===== src/rtl/aes_round_sequencer_if.sv =====
// Handshake bundle between the AES round sequencer, the command side and the
// round-key expander / round datapath pair. The slave modport is the
// sequencer itself; the master modport is everything that talks to it.
interface aes_round_sequencer_if;
    logic       start;
    logic       key_rdy;
    logic       round_done;
    logic       encrypt_en;
    logic       key_req;
    logic [3:0] key_sel;
    logic       key_load;
    logic       round_start;
    logic [1:0] round_type;
    logic       busy;
    logic       done;
    logic       key_err;

    modport master (
        output start, key_rdy, round_done,
        input  encrypt_en, key_req, key_sel, key_load, round_start,
               round_type, busy, done, key_err
    );

    modport slave (
        input  start, key_rdy, round_done,
        output encrypt_en, key_req, key_sel, key_load, round_start,
               round_type, busy, done, key_err
    );
endinterface


===== src/rtl/aes_round_sequencer.sv =====
// Control FSM for one AES-128 block: enables the key expander, fetches round
// keys 0..NUM_ROUNDS one at a time, launches one datapath round per key and
// reports completion or a key-fetch timeout. Every output is a register.
module aes_round_sequencer #(
    parameter int NUM_ROUNDS  = 10,
    parameter int KEY_TIMEOUT = 64
) (
    input  logic                  clk,
    input  logic                  resetn,
    aes_round_sequencer_if.slave  bus
);

    localparam logic [1:0] S_IDLE     = 2'd0;
    localparam logic [1:0] S_REQ      = 2'd1;
    localparam logic [1:0] S_WAIT_RND = 2'd2;
    localparam logic [1:0] S_FIN      = 2'd3;

    localparam logic [1:0] RT_INITIAL = 2'd0;
    localparam logic [1:0] RT_FULL    = 2'd1;
    localparam logic [1:0] RT_FINAL   = 2'd2;

    localparam logic [3:0] LAST_ROUND   = 4'(NUM_ROUNDS);
    localparam logic [6:0] TIMEOUT_LAST = 7'(KEY_TIMEOUT - 1);
    localparam logic [6:0] TIMEOUT_MAX  = 7'(KEY_TIMEOUT);

    logic [1:0] r_state;
    logic [3:0] r_roundCnt;
    logic [6:0] r_waitCnt;
    logic       r_encryptEn;
    logic       r_keyReq;
    logic       r_keyLoad;
    logic       r_roundStart;
    logic [1:0] r_roundType;
    logic       r_busy;
    logic       r_done;
    logic       r_keyErr;

    logic       w_lastRound;
    logic       w_timeout;
    logic [1:0] w_nextType;
    logic [3:0] w_nextCnt;

    // Round-type decode and next-round/timeout conditions for the FSM.
    always_comb begin
        w_lastRound = (r_roundCnt == LAST_ROUND);
        w_timeout   = (r_waitCnt >= TIMEOUT_LAST);
        w_nextCnt   = r_roundCnt + 4'd1;
        w_nextType  = RT_FULL;
        if (r_roundCnt == 4'd0) begin
            w_nextType = RT_INITIAL;
        end else if (w_lastRound) begin
            w_nextType = RT_FINAL;
        end
    end

    // Sequencer FSM; busy and encrypt_en already drop on entry to FIN so they
    // fall together with the done pulse.
    always_ff @(posedge clk or negedge resetn) begin
        if (!resetn) begin
            r_state      <= S_IDLE;
            r_roundCnt   <= 4'd0;
            r_waitCnt    <= 7'd0;
            r_encryptEn  <= 1'b0;
            r_keyReq     <= 1'b0;
            r_keyLoad    <= 1'b0;
            r_roundStart <= 1'b0;
            r_roundType  <= RT_INITIAL;
            r_busy       <= 1'b0;
            r_done       <= 1'b0;
            r_keyErr     <= 1'b0;
        end else begin
            r_keyLoad    <= 1'b0;
            r_roundStart <= 1'b0;
            r_done       <= 1'b0;
            case (r_state)
                S_IDLE: begin
                    if (bus.start) begin
                        r_state     <= S_REQ;
                        r_roundCnt  <= 4'd0;
                        r_waitCnt   <= 7'd0;
                        r_keyErr    <= 1'b0;
                        r_encryptEn <= 1'b1;
                        r_busy      <= 1'b1;
                        r_keyReq    <= 1'b1;
                    end
                end
                S_REQ: begin
                    if (bus.key_rdy) begin
                        // key_req stays high this cycle so the expander
                        // keeps round_key stable while key_load is asserted
                        r_keyLoad    <= 1'b1;
                        r_roundStart <= 1'b1;
                        r_roundType  <= w_nextType;
                        r_state      <= S_WAIT_RND;
                    end else if (w_timeout) begin
                        r_keyErr    <= 1'b1;
                        r_encryptEn <= 1'b0;
                        r_busy      <= 1'b0;
                        r_keyReq    <= 1'b0;
                        r_waitCnt   <= TIMEOUT_MAX;
                        r_state     <= S_IDLE;
                    end else if (r_waitCnt != TIMEOUT_MAX) begin
                        r_waitCnt <= r_waitCnt + 7'd1;
                    end
                end
                S_WAIT_RND: begin
                    if (bus.round_done) begin
                        if (w_lastRound) begin
                            r_keyReq    <= 1'b0;
                            r_done      <= 1'b1;
                            r_busy      <= 1'b0;
                            r_encryptEn <= 1'b0;
                            r_state     <= S_FIN;
                        end else begin
                            r_roundCnt <= w_nextCnt;
                            r_waitCnt  <= 7'd0;
                            r_keyReq   <= 1'b1;
                            r_state    <= S_REQ;
                        end
                    end else begin
                        r_keyReq <= 1'b0;
                    end
                end
                S_FIN: begin
                    r_state <= S_IDLE;
                end
                default: begin
                    r_state <= S_IDLE;
                end
            endcase
        end
    end

    assign bus.encrypt_en  = r_encryptEn;
    assign bus.key_req     = r_keyReq;
    assign bus.key_sel     = r_roundCnt;
    assign bus.key_load    = r_keyLoad;
    assign bus.round_start = r_roundStart;
    assign bus.round_type  = r_roundType;
    assign bus.busy        = r_busy;
    assign bus.done        = r_done;
    assign bus.key_err     = r_keyErr;

endmodule


===== src/flat_wrapper.sv =====
// flat-port wrapper written by rule: the top's interface ports become plain ports
module aes_round_sequencer_flat 
#(
    parameter int NUM_ROUNDS  = 10,
    parameter int KEY_TIMEOUT = 64
)
  (clk, resetn, bus_start, bus_key_rdy, bus_round_done, bus_encrypt_en, bus_key_req, bus_key_sel, bus_key_load, bus_round_start, bus_round_type, bus_busy, bus_done, bus_key_err);
  aes_round_sequencer_if bus_i ();
  input  logic clk;
  input  logic resetn;
  input wire logic [$bits(bus_i.start)-1:0] bus_start;
  input wire logic [$bits(bus_i.key_rdy)-1:0] bus_key_rdy;
  input wire logic [$bits(bus_i.round_done)-1:0] bus_round_done;
  output wire logic [$bits(bus_i.encrypt_en)-1:0] bus_encrypt_en;
  output wire logic [$bits(bus_i.key_req)-1:0] bus_key_req;
  output wire logic [$bits(bus_i.key_sel)-1:0] bus_key_sel;
  output wire logic [$bits(bus_i.key_load)-1:0] bus_key_load;
  output wire logic [$bits(bus_i.round_start)-1:0] bus_round_start;
  output wire logic [$bits(bus_i.round_type)-1:0] bus_round_type;
  output wire logic [$bits(bus_i.busy)-1:0] bus_busy;
  output wire logic [$bits(bus_i.done)-1:0] bus_done;
  output wire logic [$bits(bus_i.key_err)-1:0] bus_key_err;
  assign bus_i.start = bus_start;
  assign bus_i.key_rdy = bus_key_rdy;
  assign bus_i.round_done = bus_round_done;
  assign bus_encrypt_en = bus_i.encrypt_en;
  assign bus_key_req = bus_i.key_req;
  assign bus_key_sel = bus_i.key_sel;
  assign bus_key_load = bus_i.key_load;
  assign bus_round_start = bus_i.round_start;
  assign bus_round_type = bus_i.round_type;
  assign bus_busy = bus_i.busy;
  assign bus_done = bus_i.done;
  assign bus_key_err = bus_i.key_err;
  aes_round_sequencer #(.NUM_ROUNDS(NUM_ROUNDS), .KEY_TIMEOUT(KEY_TIMEOUT)) u_core (.clk(clk), .resetn(resetn), .bus(bus_i));
endmodule

===== config.mk =====
export PLATFORM = asap7
export DESIGN_NAME = aes_round_sequencer_flat
export DESIGN_NICKNAME = d
export VERILOG_FILES = /design/src/rtl/aes_round_sequencer_if.sv /design/src/rtl/aes_round_sequencer.sv /design/src/flat_wrapper.sv
export SDC_FILE = /design/constraint.sdc
export NUM_CORES = 1
export LEC_CHECK = 0
export ABC_AREA = 1
export BUFFER_PORTS_ARGS = -buffer_cell BUFx2_ASAP7_75t_R
export CORE_ASPECT_RATIO = 1.2
export CORE_MARGIN = 0.5
export CORE_UTILIZATION = 30
export CORNER = BC
export CTS_CLUSTER_DIAMETER = 50
export DETAILED_ROUTE_END_ITERATION = 6
export SYNTH_ARGS = -nofsm -noshare
export SYNTH_HDL_FRONTEND = slang
export SYNTH_SLANG_ARGS = --single-unit

===== constraint.sdc =====
# times in ps, capacitances in fF
create_clock -name clk -period 430 [get_ports clk]
set_input_delay 21.5 -clock clk [delete_from_list [all_inputs] [get_ports clk]]
set_output_delay 21.5 -clock clk [all_outputs]
set_load 1 [all_outputs]

==> run metrics, run 1 <==
CTS Sinks 20; worst min path class primary input to asynchronous set/reset pin; Mean Syn Cell Area 0.137 um2; net switching power 0.000174 W; Non-Filler Instances 241; post-route design area 23.2 um2; sequential share of the synthesized area 0.393; total number of H-tree levels 1; Hold WS 3.73 ps; final worst-path cycle share 0.471; Pleak 10.2 nW; vias in the first global route 1160; Pre-Repair DR Iteration Count 2; synth top area cells DFFASRHQNx1 (39%), OAI21x1 (14%), INVx1 (5.9%); final wirelength 290 um; post-route ant nets 0; Post-Synthesis Cells 141; switch share 0.491; CP max stage delay 67 ps; clock buffer depth 2; placed cell count 235; Ys Warns 1; Worst slew margin 0.798; die area 81.4 um2; Worst path slowest cell DFFASRHQNx1; pin count of the biggest net entering global routing 21; CTS clk-pin slew, worst paths 25 ps; Slew @ Worst Pin 64.5 ps; f_max 4930 MHz; Site Rows 32; Core Region 62.5 um2; Synth cell types 26; xor/xnor share of the synthesized area 0.0415; setup TNS 0 ps; ratio of cells with drive above 1 in the final layout 0.243; crit end category flop; die width 8.32 um; port bufs 17; Comb pwr share 0.565; total track usage 0.0482; CP delay by family, top simple AND/OR/NAND/NOR gates; TritonCTS clock tree built; sequential share of power 0.316; RSZ-0062 raised after global routing false; Layout fillers 337; compound-cell area share of the yosys netlist 0.227; adder and majority gate portion of the synthesized area 0; clock power share 0.119; wire per inst 1.20 um; skew final 2.92 ps; asr flop ratio synth 1.00; Die Height 9.79 um; global-route wire length before repair 498 um; Detail Placement HPWL 236 um; grt ovf 0; Synth top area share 0.393; GP Congestion 0.520; Max-cap violations 0; Clock Latency Late Sink 35 ps; peak supply drop 0.00281 V; Data required, critical path 452 ps; # nets final 183; Max Slew Vio Count 0; crit-path cells INVx5 -> NOR2x2 -> NAND3x1 -> NAND2x2 -> OR2x2 -> OAI21x1; Root Driver BUFx2; power density cells 15300 mW/mm2; critical path data arrival time 225 ps; Worst Path Buf+Inv 1; # DRC 0; area leader, netlist DFFASRHQNx1; vias after detailed routing 1218; Area Growth Syn to Fin 19.9%; IO Count 18; synthesized area 19.3 um2; P_int 0.000181 W; vias per std cell 5.05; simple-gate share of the synthesized area 0.240; CTS Buf Count 3; final number of hold-violating endpoints 0; Synth Register Bits 20; ys flop type DFFASRHQNx1; largest family of logic cells by synthesized area simple AND/OR/NAND/NOR gates; initial core utilization 0.309; crit path launch type flop; Detailed Route Iter0 Violations 5; Final Power 0.000355 W; status finished, final reports clean; top fanout value on the critical path 10; Setup-failing EPs final 0; Final min period 203 ps; ANT cells 0; CP Class flop to flop; DP Area 22.6 um2; PostCTS Resize Cnt 0
-- logic make-up (layout without fill, tap and decap cells) --
family	after synthesis	count (layout)
and+or+nand+nor	44	44
AOI/OAI and AO/OA	38	38
buffers and inverters	33	50
DFF	20	20
xor gates and xnor gates	5	5
other	1	20
-- flip-flops by register name (all words and copies together) (netlist names) --
name and count:
u_core.bus.encrypt_en 1, u_core.bus.key_sel 4, u_core.bus.key_load 1, u_core.bus.key_req 1, u_core.r_waitCnt 7, u_core.bus.round_type 2, u_core.bus.done 1, u_core.r_state 2
u_core.bus.key_err 1
-- power groups by stage --
| stage | registers [W] | clock network [W] | logic, W |
|---|---|---|---|
| final | 0.000112 | 0.0000422 | 0.000201 |
| after global routing | 0.000114 | 0.0000444 | 0.000212 |
| after CTS | 0.000112 | 0.0000427 | 0.000203 |
| after detailed placement | 0.000114 | 0 | 0.000203 |
| after global placement | 0.000114 | 0 | 0.000202 |
| after floorplan | 0.000106 | 0 | 0.000192 |
-- layer usage --
layer  wire [um]  track usage  part of all wire
M2           116        0.108              0.40
M3           151       0.0988              0.52
M4            11      0.00727             0.038
M5            10       0.0208             0.034
M6             0            0                 0
M7             0            0                 0
-- metrics by stage --
stage / setup slack [ps] / util
after floorplan: 237 / -
after global routing: 219 / 0.370
after global placement: 233 / 0.362
after detailed placement: 231 / 0.362
after CTS: 227 / 0.370
final: 227 / 0.370
-- layout make-up --
cell class / count / area [um2] / area share
tie: 20 / 0.875 / 0.0378
inverter: 27 / 1.24 / 0.0535
sequential: 20 / 7.58 / 0.327
timing repair buffer: 19 / 1.39 / 0.0598
clock buffer: 4 / 0.394 / 0.0170
tap: 64 / 1.87 / 0.0806
multi-input combinational: 87 / 9.81 / 0.424
-- what timing repair did --
item	CTS	global route
hold endpoints to repair	21	0
setup buffers	0	0
hold buffers	2	0
-- cell usage in the layout (no fill, tap or decap), drive strengths merged --
cell / synthesis / final
NAND3: 4 / 4
NOR2: 16 / 16
OAI21: 23 / 23
XNOR2: 1 / 1
AND3: 3 / 3
NAND2: 15 / 15
OA21: 3 / 3
AO22: 1 / 1
AO21: 4 / 4
INV: 27 / 27
AOI211: 1 / 1
AND2: 3 / 3
OR4: 1 / 1
AOI21: 5 / 5
BUF: 6 / 23
OR2: 1 / 1
TIEHI: 1 / 20
DFFASRHQN: 20 / 20
NOR3: 1 / 1
XOR2: 4 / 4
OAI22: 1 / 1
-- cell usage after synthesis (2+ instances only) --
master,count
AND2x2,3
AND3x1,3
AO21x1,4
AOI21x1,5
BUFx2,3
BUFx6f,2
DFFASRHQNx1,20
INVx1,26
NAND2x1,13
NAND2x2,2
NAND3x1,4
NOR2x1,11
NOR2x2,5
OA21x2,3
OAI21x1,23
XOR2x2,4
-- final timing paths --
path                                    start                     to  slack [ps]  cells past startpoint
min in group clk                  bus_key_rdy      u_core.r_state[1]           6                      3
max reg2reg                 u_core.r_state[0]    u_core.r_waitCnt[0]         227                      6
min                                    resetn    u_core.r_waitCnt[5]           4                      2
max                         u_core.r_state[0]    u_core.r_waitCnt[0]         227                      6
max in group asynchronous              resetn  u_core.bus.key_sel[3]         412                      2
min reg2reg                u_core.bus.key_err     u_core.bus.key_err          40                      1
Note: power is estimated with default switching activity, not from simulation.
==> run 2: changes to the inputs <==
clock period = 205 ps   (was 430 ps; I/O delays follow)
==> run metrics, run 2 (same netlist as run 1, synthesis figures left out) <==
TritonCTS clock tree built; register bank with the most flops u_core.r_waitCnt; Worst path slowest cell DFFASRHQNx1; grt ovf 0; post-route ant nets 0; clock buffer depth 2; Slew @ Worst Pin 67.0 ps; vias per std cell 5.00; status finished, final reports clean; Worst slew margin 0.791; pin count of the biggest net entering global routing 21; RSZ-0062 raised after global routing false; IO Count 18; Core Region 62.5 um2; CP Class flop to flop; peak supply drop 0.00463 V; total number of H-tree levels 1; Layout fillers 329; # DRC 0; Pleak 10.9 nW; die area 81.4 um2; critical path data arrival time 211 ps; f_max 5270 MHz; CTS clk-pin slew, worst paths 26 ps; final wirelength 301 um; global-route wire length before repair 526 um; most frequent cells in the layout INVx1 (26), BUFx2 (26), OAI21x1 (23); Worst Path Buf+Inv 2; worst min path class primary input to asynchronous set/reset pin; power density cells 31900 mW/mm2; Max Slew Vio Count 0; crit end category flop; Detailed Route Iter0 Violations 64; die width 8.32 um; Setup-failing EPs final 0; Site Rows 32; Final min period 190 ps; most used cell, CP OAI21x1; Root Driver BUFx2; final worst-path cycle share 0.925; Die Height 9.79 um; Detail Placement HPWL 244 um; skew final 2.60 ps; port bufs 17; CP delay by family, top flip-flops; Setup WS post-layout 15.4 ps; CTS Sinks 20; routed length on M3 156 um; final number of hold-violating endpoints 0; ANT cells 0; top fanout value on the critical path 7; Setup Slack @ Placement 19.9 ps; CP max stage delay 67 ps; setup TNS 0 ps; wire per inst 1.20 um; Data required, critical path 227 ps; Routed M2 length 118 um; Clock Latency Late Sink 34 ps; initial core utilization 0.309; ratio of cells with drive above 1 in the final layout 0.280; vias in the first global route 1234; total track usage 0.0509; crit path launch type flop; Pre-Repair DR Iteration Count 3; Area Growth Syn to Fin 23.7%; vias after detailed routing 1249; crit-path cells INVx5 -> NOR3x1 -> NOR2x2 -> NAND2x2 -> BUFx3 -> OAI21x1 -> OAI21x1; Max-cap violations 0; # nets final 192; Hold WS 2.19 ps; max reg flops 7; GP Congestion 0.528; PostCTS Resize Cnt 0; CTS Buf Count 3; M4 WL post-DR 17 um
## run 2: stage by stage
| step | util | instances | power, W | cell area, um2 |
|---|---|---|---|---|
| 2_1_floorplan | - | 160 | 0.000625 | 20.1 |
| 3_3_place_gp | 0.369 | 240 | 0.000680 | 23.1 |
| 3_5_place_dp | 0.369 | 240 | 0.000680 | 23.1 |
| 4_1_cts | 0.380 | 248 | 0.000770 | 23.7 |
| 5_1_grt | 0.382 | 250 | 0.000797 | 23.9 |
| 6_report | 0.382 | 250 | 0.000762 | 23.9 |
## run 2: power by group
group / internal (W) / switching (W)
registers: 0.000180 / 0.0000455
clock network: 0.0000419 / 0.0000467
logic: 0.000171 / 0.000277
## run 2: cell type report
type / count / area, um2 / share of cell area
flip-flops and latches: 20 / 7.58 / 0.317
inverters: 27 / 1.24 / 0.0519
tie cells: 20 / 0.875 / 0.0366
multi-input cells: 87 / 9.81 / 0.411
well taps: 64 / 1.87 / 0.0781
repair buffers: 28 / 2.11 / 0.0885
clock buffers: 4 / 0.394 / 0.0165
## run 2: layer usage
layer | vias up | track usage | share of wire
M7 | - | 0 | 0
M2 | 683 | 0.114 | 0.39
M6 | 0 | 0 | 0
M3 | 44 | 0.104 | 0.52
M5 | 0 | 0.0166 | 0.027
M1 | 509 | - | -
M4 | 13 | 0.0125 | 0.056
## run 2: worst reg2reg max path, delay by kind of cell (launching register included)
family | cells | stage delay, ps
flops | 1 | 67
simple gates | 3 | 53
buf+inv | 2 | 39
compound gates | 2 | 18
## run 2: worst paths after layout
kind	from	to	slack (ps)	depth (start not counted)
worst max register to register	u_core.r_state[0]	u_core.r_waitCnt[1]	15	7
worst min register to register	u_core.bus.key_err	u_core.bus.key_err	40	1
worst max-delay path	u_core.r_state[0]	u_core.r_waitCnt[1]	15	7
min in group clk	bus_key_rdy	u_core.r_state[1]	7	4
max in group asynchronous	resetn	u_core.bus.key_sel[3]	185	3
worst min-delay path	resetn	u_core.r_waitCnt[4]	2	3
## run 2: timing repair
action	4_1_cts	5_1_grt
hold endpoints to repair	24	2
setup buffers	0	0
hold buffers	4	2
==> run 3: changes to the inputs <==
--- a/config.mk
+++ b/config.mk
@@ -11,3 +11,3 @@
 export CORE_MARGIN = 0.5
-export CORE_UTILIZATION = 30
+export CORE_UTILIZATION = 58
 export CORNER = BC
@@ -15,2 +15,3 @@
 export DETAILED_ROUTE_END_ITERATION = 6
+export PLACE_DENSITY = 0.92
 export SYNTH_ARGS = -nofsm -noshare
==> constraint.sdc (replaced) <==
# times in ps, capacitances in fF
create_clock -name clk -period 205 [get_ports clk]
set_input_delay 41 -clock clk [delete_from_list [all_inputs] [get_ports clk]]
set_output_delay 41 -clock clk [all_outputs]
set_load 1 [all_outputs]
==> run metrics, run 3 (same netlist as run 1, synthesis figures left out) <==
status finished, final reports clean; max reg flops 7; total track usage 0.100; RSZ-0062 raised after global routing false; wire per inst 1.39 um; final number of hold-violating endpoints 0; vias after detailed routing 1241; Clock Latency Late Sink 34 ps; port bufs 17; final wirelength 316 um; top fanout value on the critical path 7; power density cells 33700 mW/mm2; f_max 5230 MHz; Post-CTS Hold Fix Bufs 0; # DRC 0; postcts setup bufs 0; skew final 2.81 ps; final worst-path cycle share 0.933; peak supply drop 0.0185 V; Final min period 191 ps; CTS clk-pin slew, worst paths 25 ps; crit path launch type flop; ANT cells 0; setup TNS 0 ps; Die Height 7.32 um; register bank with the most flops u_core.r_waitCnt; post-route ant nets 0; Max-cap violations 0; Pleak 10.8 nW; Area Growth Syn to Fin 19.6%; Max Slew Vio Count 0; CTS Buf Count 3; Pre-Repair DR Iteration Count 3; pin count of the biggest net entering global routing 21; die area 45.9 um2; clock buffer depth 2; initial core utilization 0.600; Slew @ Worst Pin 63.3 ps; worst r2r path cells 7; worst min path class primary input to asynchronous set/reset pin; Core Region 32.2 um2; ratio of cells with drive above 1 in the final layout 0.264; grt ovf 0; GP Congestion 0.531; Data required, critical path 227 ps; Final Power 0.000779 W; CTS Sinks 20; most frequent cells in the layout INVx1 (26), OAI21x1 (23), BUFx2 (20), DFFASRHQNx1 (20), TIEHIx1 (20); Root Driver BUFx2; die width 6.27 um; global-route wire length before repair 542 um; vias in the first global route 1271; Detailed Route Iter0 Violations 14; most common cell after layout, fill and taps aside INVx1; # nets final 188; Setup-failing EPs final 0; CP Class flop to flop; vias per std cell 5.44; PostCTS Resize Cnt 0; Site Rows 23; Detail Placement HPWL 252 um; IO Count 18; crit end category flop; TritonCTS clock tree built; critical path data arrival time 213 ps; total number of H-tree levels 1; Worst slew margin 0.802
run 3: worst paths after layout:
| kind | from | end | slack [ps] |
|---|---|---|---|
| max | u_core.r_state[0] | u_core.bus.key_sel[3] | 14 |
| min | resetn | u_core.bus.key_sel[1] | 12 |
| max reg2reg | u_core.r_state[0] | u_core.bus.key_sel[3] | 14 |
| min reg2reg | u_core.bus.round_type[0] | u_core.bus.round_type[0] | 41 |
| max in group asynchronous | resetn | u_core.bus.key_req | 181 |
| min in group clk | bus_round_done | u_core.bus.done | 20 |
run 3: report_power, final:
group	switching, W	internal (W)
clock network	0.0000450	0.0000418
registers	0.0000425	0.000180
logic	0.000291	0.000179
total	0.000379	0.000400
run 3: critical path: stages (launching register included):
cell and delay [ps]:
DFFASRHQNx1 68, INVx5 19, NOR2x2 14, NAND3x1 20, NAND2x2 15, NOR2x2 19
INVx1 10, OAI21x1 9
run 3: per-stage QoR:
step	cells	cell area [um2]	setup slack [ps]	utilization	hold slack (ps)
after floorplan	160	20.1	12.4	-	24.1
after global placement	224	22.7	26.9	0.705	39.3
after detailed placement	224	22.7	21.2	0.705	40.3
after CTS	228	23.1	16.9	0.717	11.1
after global routing	228	23.1	10.7	0.717	9.81
final	228	23.1	13.7	0.717	11.5
run 3: metal layers:
metal  vias to the layer above  routed length, um  GRT usage  share of wire
M7                           -                  0          0              0
M3                          59                173      0.213           0.55
M5                           0                 13     0.0435          0.041
M6                           0                  0          0              0
M4                          14                 23     0.0229          0.073
M1                         501                  -          -              -
M2                         667                106      0.209           0.34
run 3: area by class of cell:
cell class	instances	area (um2)
Tie cell	20	0.875
Timing Repair Buffer	24	1.85
Clock buffer	4	0.394
Inverter	27	1.24
Sequential cell	20	7.58
Tap cell	46	1.34
Multi-Input combinational cell	87	9.81
Fill cell	152	9.10
